## src/rtl/max_pool.sv

```systemverilog
// 2x2 stride-2 signed max-pool over a row-major pixel stream; RENKON_POOL_RELU_EN clamps negative maxima to 0.
// Output registered 1 cycle after a window's bottom-right pixel; no backpressure, consumer must take every out_en.
module max_pool #(
  parameter int DWIDTH    = 16,
  parameter int PSIZE_MAX = 16,
  parameter int PWIDTH    = 5
) (
  input  logic                     clk,
  input  logic                     xrst,
  input  logic                     pool_start,
  input  logic [PWIDTH-1:0]        pool_size,
  input  logic                     in_en,
  input  logic signed [DWIDTH-1:0] pixel_in,
  output logic                     out_en,
  output logic signed [DWIDTH-1:0] pixel_out,
  output logic                     pool_done
);

  localparam int CW = PWIDTH + 1;
  localparam int AW = (PSIZE_MAX > 1) ? $clog2(PSIZE_MAX) : 1;

  logic [PWIDTH-1:0]        size_q, size_d;
  logic [CW-1:0]            col_q, col_d, row_q, row_d;
  logic signed [DWIDTH-1:0] hold_q, hold_d;
  logic                     out_en_q, out_en_d;
  logic signed [DWIDTH-1:0] pixel_out_q, pixel_out_d;
  logic                     pool_done_q, pool_done_d;
  logic signed [DWIDTH-1:0] buf_q [PSIZE_MAX];

  logic [PWIDTH-1:0]        size_eff;
  logic [CW-1:0]            col_cur, row_cur, last_idx;
  logic [AW-1:0]            bidx;
  logic                     accept, col_last, row_last, buf_we;
  logic signed [DWIDTH-1:0] buf_rd, m_top, m_bot, pool_val;

  function automatic logic signed [DWIDTH-1:0] smax(input logic signed [DWIDTH-1:0] a,
                                                    input logic signed [DWIDTH-1:0] b);
    return (a > b) ? a : b;
  endfunction

  // A pool_start pixel is treated as (0,0) of the new map with the new size.
  assign size_eff = pool_start ? pool_size : size_q;
  assign col_cur  = pool_start ? '0 : col_q;
  assign row_cur  = pool_start ? '0 : row_q;
  assign last_idx = {size_eff, 1'b0} - CW'(1);
  assign accept   = in_en && (size_eff != '0);
  assign col_last = (col_cur == last_idx);
  assign row_last = (row_cur == last_idx);
  assign bidx     = col_cur[AW:1];
  assign buf_rd   = buf_q[bidx];
  assign m_top    = smax(hold_q, pixel_in);
  assign m_bot    = smax(buf_rd, pixel_in);

`ifdef RENKON_POOL_RELU_EN
  assign pool_val = m_top[DWIDTH-1] ? '0 : m_top;
`else
  assign pool_val = m_top;
`endif

  always_comb begin
    size_d      = size_eff;
    col_d       = col_cur;
    row_d       = row_cur;
    hold_d      = hold_q;
    out_en_d    = 1'b0;
    pool_done_d = 1'b0;
    pixel_out_d = pixel_out_q;
    buf_we      = 1'b0;
    if (accept) begin
      col_d = col_last ? '0 : col_cur + CW'(1);
      if (col_last) row_d = row_last ? '0 : row_cur + CW'(1);
      case ({row_cur[0], col_cur[0]})
        2'b00: hold_d = pixel_in;
        2'b01: buf_we = 1'b1;
        2'b10: hold_d = m_bot;
        default: begin
          out_en_d    = 1'b1;
          pixel_out_d = pool_val;
          pool_done_d = row_last && col_last;
        end
      endcase
    end
  end

  always_ff @(posedge clk) begin
    if (!xrst) begin
      size_q      <= '0;
      col_q       <= '0;
      row_q       <= '0;
      hold_q      <= '0;
      out_en_q    <= 1'b0;
      pixel_out_q <= '0;
      pool_done_q <= 1'b0;
    end else begin
      size_q      <= size_d;
      col_q       <= col_d;
      row_q       <= row_d;
      hold_q      <= hold_d;
      out_en_q    <= out_en_d;
      pixel_out_q <= pixel_out_d;
      pool_done_q <= pool_done_d;
    end
  end

  // Half-row partial maxima; contents are don't-care until rewritten by an even row.
  always_ff @(posedge clk) begin
    if (xrst && buf_we) buf_q[bidx] <= m_top;
  end

  assign out_en    = out_en_q;
  assign pixel_out = pixel_out_q;
  assign pool_done = pool_done_q;

endmodule

```

## config.mk

```make
export PLATFORM = asap7
export DESIGN_NAME = max_pool
export DESIGN_NICKNAME = d
export VERILOG_FILES = /design/src/rtl/max_pool.sv
export SDC_FILE = /design/constraint.sdc
export NUM_CORES = 1
export LEC_CHECK = 0
export BUFFER_PORTS_ARGS = -buffer_cell BUFx2_ASAP7_75t_R
export CAP_MARGIN = 10
export CORE_ASPECT_RATIO = 2
export CORE_MARGIN = 0.75
export CORE_UTILIZATION = 55
export CORNER = TC
export CTS_CLUSTER_SIZE = 25
export DETAILED_ROUTE_END_ITERATION = 8
export PLACE_DENSITY = 0.78
export SETUP_SLACK_MARGIN = 10.0
export SYNTH_ARGS = -nofsm -noshare
export SYNTH_HDL_FRONTEND = slang
export SYNTH_SLANG_ARGS = --single-unit
```

## constraint.sdc

```tcl
# times in ps, capacitances in fF
create_clock -name clk -period 565 [get_ports clk]
set_input_delay 28.25 -clock clk [delete_from_list [all_inputs] [get_ports clk]]
set_output_delay 28.25 -clock clk [all_outputs]
set_load 3 [all_outputs]
```

==> run summary, run 1 <==
grt total ovfl - 0
Post-Syn Instances - 1830
run status - finished, final reports clean
Initial DRC Count - 356
Worst-Skew Late Latency - 89 ps
CP cell instances - BUFx10 > NAND2x1 > OA211x2 > OA31x2 > AO221x1 > XNOR2x2 > NOR2x1 > AO32x1 > AOI211x1 > BUFx3 > OR4x1 > AO32x1
register area share after synthesis - 37.6%
Fin. Hold Viols - 0
drc violations - 0
design area - 250 um^2
clock transition at the registers of the reported paths - 19 ps
Worst-Margin Slew - 174 ps
fillers - 2174
area of the core - 428 um^2
Post-CTS Resized - 0
Hold Path Class - in -> reg
kind of critical path - reg -> reg
Netlist cell types - 41
gpl congestion - 0.605
RSZ-0062 raised after global routing - no
Inserted Diodes - 0
placed cell area - 242 um^2
total setup buffers inserted after CTS - 0
Final period util - 97.8%
CTS Buf Count - 16
ANT nets after route - 0
critical path's slowest cell - DFFHQNx3
Required @ worst endpoint - 645 ps
VDD IR max - 0.00340 V
Post-Route WL - 5.71 mm
die width - 16.2 um
global-route wire length before repair - 8.57 mm
largest net degree at the start of global routing - 78
Synth Register Bits - 307
clock sinks - 307
root buf cell - BUFx8
cell area power density - 5460 mW/mm^2
CTS tree - done
Die H - 30.9 um
Post-layout nets - 1858
Tmin final - 553 ps
vias in the first global route - 15400
Setup crit end kind - flop
most common cell after layout, fill and taps aside - OA21x2
Via-to-Cell Ratio - 8.12
syn_nets - 1855
Slew headroom - 45.6%
Vias - 16700
htree depth - 1
Rows - 108
die area - 501 um^2
Clock Skew - 9.35 ps
share of post-route cells with drive strength above 1 - 38.8%
most frequent CP cell - AO32x1
# IOs - 43
Final setup viols - 0
commonest non-fill, non-tap cells in the layout - 319 x OA21x2, 311 x NAND2x1, 306 x DFFHQNx1, 126 x INVx1, 124 x AO21x1
syn avg cell area - 0.130 um^2
Max FO, Critical Path - 77
DRT Pass-1 Iters - 5
port bufs - 42
Yosys warnings - 1
area of the multi-input gates - 131 um^2
routed len/inst - 2.78 um
Final Max Tran Viols - 0
Fmax - 1810 MHz
Starting Density - 55.5%
startpoint types - flop
Max-cap violations - 0
# hold bufs at CTS - 24
largest buffer count on any clock path - 3
area of the mapped netlist - 238 um^2
gr usage total - 13.6%
Reg area - 89.6 um^2
placed wire-length estimate - 3.98 mm
Worst Path Arrival - 633 ps
Area Growth Syn to Fin - 4.95%
crit-path max cell delay - 93 ps
Setup TNS Final - 0 ps
Static Leak - 257 nW
==> layer usage <==
layer | track usage, % | part of all wire [%] | wire [um]
M2 | 25.4 | 30 | 1690
M3 | 33.5 | 57 | 3280
M4 | 1.87 | 8.6 | 493
M5 | 4.31 | 4.3 | 243
M6 | 0 | 0 | 0
M7 | 0 | 0 | 0
==> kinds of logic after synthesis <==
family | after synthesis | synth area share (%)
AND/OR/NAND/NOR | 503 | 18.8
buffers and inverters | 279 | 7.50
flip-flops | 307 | 37.6
XOR/XNOR | 44 | 2.97
adder cells (fa/ha/maj) | 6 | 0.331
AO/OA/AOI/OAI | 691 | 32.8
==> per-stage QoR <==
step	hold slack (ps)	std cells	setup WS, ps	utilization [%]	total power [mW]
after detailed placement	63.9	2007	27.0	56.5	0.962
after global placement	64.0	2007	30.1	56.5	0.960
after CTS	0.140	2054	39.3	58.3	1.36
after global routing	0.952	2054	13.7	58.3	1.39
final	4.32	2054	12.4	58.3	1.36
after floorplan	38.7	1830	74.9	-	0.921
==> cell usage after synthesis <==
cell type,n,area share [%]
AND2x2,42,1.5
AND3x1,12,0.44
AND4x1,10,0.43
AO211x2,12,1.2
AO21x1,124,4.6
AO21x2,3,0.13
AO221x1,15,0.92
AO222x2,4,0.29
AO22x1,2,0.11
AO31x2,4,0.39
AO32x1,34,1.7
AOI211x1,25,1.8
AOI21x1,28,1.4
AOI221x1,3,0.26
AOI22x1,2,0.12
BUFx12f,1,0.11
BUFx2,119,3.6
BUFx3,19,0.70
BUFx4f,4,0.20
BUFx6f,8,0.49
DFFHQNx1,307,38
INVx1,127,2.3
INVx2,1,0.025
MAJx2,6,0.33
NAND2x1,311,11
NOR2x1,44,1.6
NOR2x2,3,0.18
NOR3x1,3,0.20
OA211x2,78,3.8
OA21x2,319,14
OA22x2,3,0.18
OA31x2,11,1.0
OA33x2,1,0.061
OAI21x1,21,1.0
OAI22x1,2,0.12
OR2x2,21,0.77
OR3x1,47,1.7
OR4x1,7,0.30
OR5x1,3,0.15
XNOR2x2,34,2.3
XOR2x2,10,0.67
==> area by class of cell <==
cell class                 count  area share (%)
clock inverter                 1           0.128
timing repair buffer         136            4.75
multi-input combinational   1244            52.3
tap                          216            2.52
sequential                   307            35.9
inverter                     128            2.25
clock buffer                  22            2.19
==> critical path, delay by kind of cell (launching register included) <==
family	cells	cell delay (ps)
AO/OA/AOI/OAI	6	192
AND/OR/NAND/NOR	3	88
flip-flops	1	93
XOR/XNOR	1	46
buffers and inverters	2	84
==> flip-flops by register name, indices dropped and copies added, names as in the netlist <==
name,flops
buf_q,256
hold_q,16
pixel_out,16
col_q,6
row_q,6
size_q,5
out_en,1
pool_done,1
==> power breakdown <==
part | total, mW | switching [mW] | internal [mW] | leakage (nW)
Sequential | 0.682 | 0.0133 | 0.669 | 66.2
Combinational | 0.262 | 0.144 | 0.118 | 183
Clock | 0.419 | 0.217 | 0.202 | 8.57
Total | 1.36 | 0.374 | 0.989 | 257
==> worst paths after layout <==
kind            startpoint       endpoint  slack [ps]  cells past startpoint
min reg2reg  buf_q[14][10]  buf_q[14][10]          65                      2
min            pixel_in[4]      hold_q[4]           4                      4
max reg2reg       col_q[1]      hold_q[8]          12                     12
max               col_q[1]      hold_q[8]          12                     12
No activity file was read; power rests on OpenSTA's default activity.
==> run 2: changes to the inputs <==
Settings changed: ABC_CLOCK_PERIOD_IN_PS from default to 565, CORE_ASPECT_RATIO 2 to default.
==> run 2 against run 1 <==
The flow now finishes with violations (setup timing). Via count rose by 2.0%. Non-clock buffer count rose by 22. Setup slack worse by 28 ps. Maximum frequency is 4.8% lower. Utilization rose by 1.1 points. Clock-buffer cell count rose by 41. Sequential power rose by 0.6%.
==> run summary, run 2 (same netlist as run 1, synthesis figures left out) <==
Tmin final - 581 ps (+28.0 ps)
Fin. Hold Viols - 0 (unchanged)
fillers - 2117 (-2.6%)
Inserted Diodes - 0 (unchanged)
Rows - 76 (-30%)
port bufs - 42 (unchanged)
Hold Path Class - in -> reg
reg-to-reg setup timing slack - -16 ps (-28 ps)
kind of critical path - reg -> reg
Setup crit end kind - flop
worst hold slack - 6.17 ps (+1.85 ps)
Static Leak - 264 nW (+2.7%)
CTS Buf Count - 39 (+23)
Vias - 17000 (+2.0%)
Slew headroom - 43.9% (-1.7 points)
VDD IR max - 0.00246 V (-28%)
cells on worst reg2reg path - 12 (unchanged)
Biggest register - buf_q
Hold Crit Start - pool_size[1]
run status - complete, but fails checks
area of the multi-input gates - 131 um^2 (unchanged)
Final Max Tran Viols - 0 (unchanged)
max FFs per register - 256 (unchanged)
startpoint types - flop
Max-cap violations - 0 (unchanged)
Starting Density - 55.8% (+0.22 points)
Reg-to-Reg Start - col_q[1]
most frequent CP cell - AO32x1
vias in the first global route - 15100 (-2.2%)
gpl congestion - 0.603 (-0.25%)
placed cell area - 240 um^2 (-0.84%)
Initial DRC Count - 456 (+28%)
PnR worst setup slack - -15.6 ps (-28.0 ps)
Area Growth Syn to Fin - 6.58%
clock sinks - 307 (unchanged)
root buf cell - BUFx4
Final setup viols - 2 (+2)
Final period util - 103% (+4.9 points)
Hold EP - size_q[1]
largest net degree at the start of global routing - 84 (+7.7%)
Via-to-Cell Ratio - 8.27 (+1.9%)
routed len/inst - 2.63 um (-5.2%)
global-route wire length before repair - 8.25 mm (-3.8%)
Post-Route WL - 5.41 mm (-5.2%)
CTS tree - done
design area - 254 um^2 (+1.6%)
area of the core - 427 um^2 (-0.39%)
Fmax - 1720 MHz (-4.8%)
crit-path max cell delay - 86 ps (-6 ps)
critical path's slowest cell - DFFHQNx3
share of post-route cells with drive strength above 1 - 40.9% (+2.1 points)
most common cell after layout, fill and taps aside - OA21x2
Reg area - 89.6 um^2 (unchanged)
# IOs - 43 (unchanged)
placed wire-length estimate - 3.66 mm (-8.1%)
failing checks - setup timing
Worst-Skew Late Latency - 101 ps (+12 ps)
largest buffer count on any clock path - 3 (unchanged)
die area - 497 um^2 (-0.76%)
die width - 22.3 um (+38%)
Hold Path Depth - 6 (+2)
Worst Path Arrival - 666 ps (+33 ps)
gr usage total - 12.9% (-0.78 points)
worst flop-to-flop path endpoint - hold_q[13]
ANT nets after route - 0 (unchanged)
DRT Pass-1 Iters - 4 (-1)
Post-layout nets - 1903 (+2.4%)
Die H - 22.3 um (-28%)
clock transition at the registers of the reported paths - 15 ps (-3 ps)
cell area power density - 5910 mW/mm^2 (+8.2%)
Required @ worst endpoint - 650 ps (+5 ps)
Max FO, Critical Path - 83 (+7.8%)
grt total ovfl - 0 (unchanged)
Clock Skew - 7.66 ps (-1.69 ps)
drc violations - 0 (unchanged)
CP cell instances - BUFx10 > OA211x2 > AO32x1 > AOI211x1 > XNOR2x2 > AO221x1 > OR4x1 > OAI21x1 > BUFx3 > OA31x2 > AO32x1 > BUFx2
commonest non-fill, non-tap cells in the layout - 319 x OA21x2, 311 x NAND2x1, 306 x DFFHQNx1, 126 x INVx1, 124 x AO21x1
htree depth - 2 (+1)
Worst-Margin Slew - 180 ps (+5.54 ps)
## run 2: cell types whose count changed in the layout (fill, tap and decap cells not counted), sizes merged
cell and delta:
INV +4, CKINVDC -1, BUF +63
## run 2: timing repair
item,in CTS,in global routing
resized for setup,0,2
hold buffers,44,2
setup endpoints to repair,0,3
endpoints found under the hold margin,29,2
setup buffers,0,2
## run 2: where the power goes
part,internal [mW],total [mW],switching [mW]
Clock,0.319,0.555,0.236
Combinational,0.118,0.257,0.139
Sequential,0.672,0.686,0.0135
## run 2: cell type report
class,count,share of cell area (%)
multi-input combinational,1244,51.5
clock inverter,4,0.115
sequential,307,35.3
inverter,128,2.22
timing repair buffer,158,5.34
tap,152,1.75
clock buffer,63,3.78
## run 2: worst max-delay path, delay by kind of cell, from the launching register on
family | cells | cell delay, ps
buffers and inverters | 3 | 99
xor gates and xnor gates | 1 | 48
and+or+nand+nor | 1 | 44
AOI/OAI and AO/OA | 7 | 242
DFF | 1 | 86
## run 2: worst max path at each step
stage	from	endpoint	slack [ps]	cells after the start
global placement	col_q[1]	hold_q[4]	39	11
detailed placement	col_q[1]	hold_q[5]	35	12
finish	col_q[1]	hold_q[13]	-16	12
global route	col_q[1]	hold_q[13]	-10	12
floorplan	col_q[1]	hold_q[5]	75	13
CTS	col_q[1]	hold_q[13]	19	13
## run 2: routing by layer
layer | up-vias | routed length, um | track usage [%]
M4 | 112 | 619 | 2.60
M6 | 0 | 0 | 0
M3 | 1083 | 2710 | 27.0
M5 | 0 | 127 | 2.41
M7 | - | 0 | 0
M2 | 9418 | 1960 | 30.3
M1 | 6391 | - | -
## run 2: per-stage QoR
step / utilization [%] / worst slack [ps] / std cells / total power [mW] / TNS (ps)
after global placement: 56.3 / 39.3 / 1941 / 0.951 / 0
after CTS: 59.3 / 19.4 / 2052 / 1.50 / 0
after detailed placement: 56.3 / 34.6 / 1941 / 0.954 / 0
after floorplan: - / 74.9 / 1830 / 0.921 / 0
after global routing: 59.4 / -10.0 / 2056 / 1.53 / -10.0
final: 59.4 / -15.6 / 2056 / 1.50 / -16.2
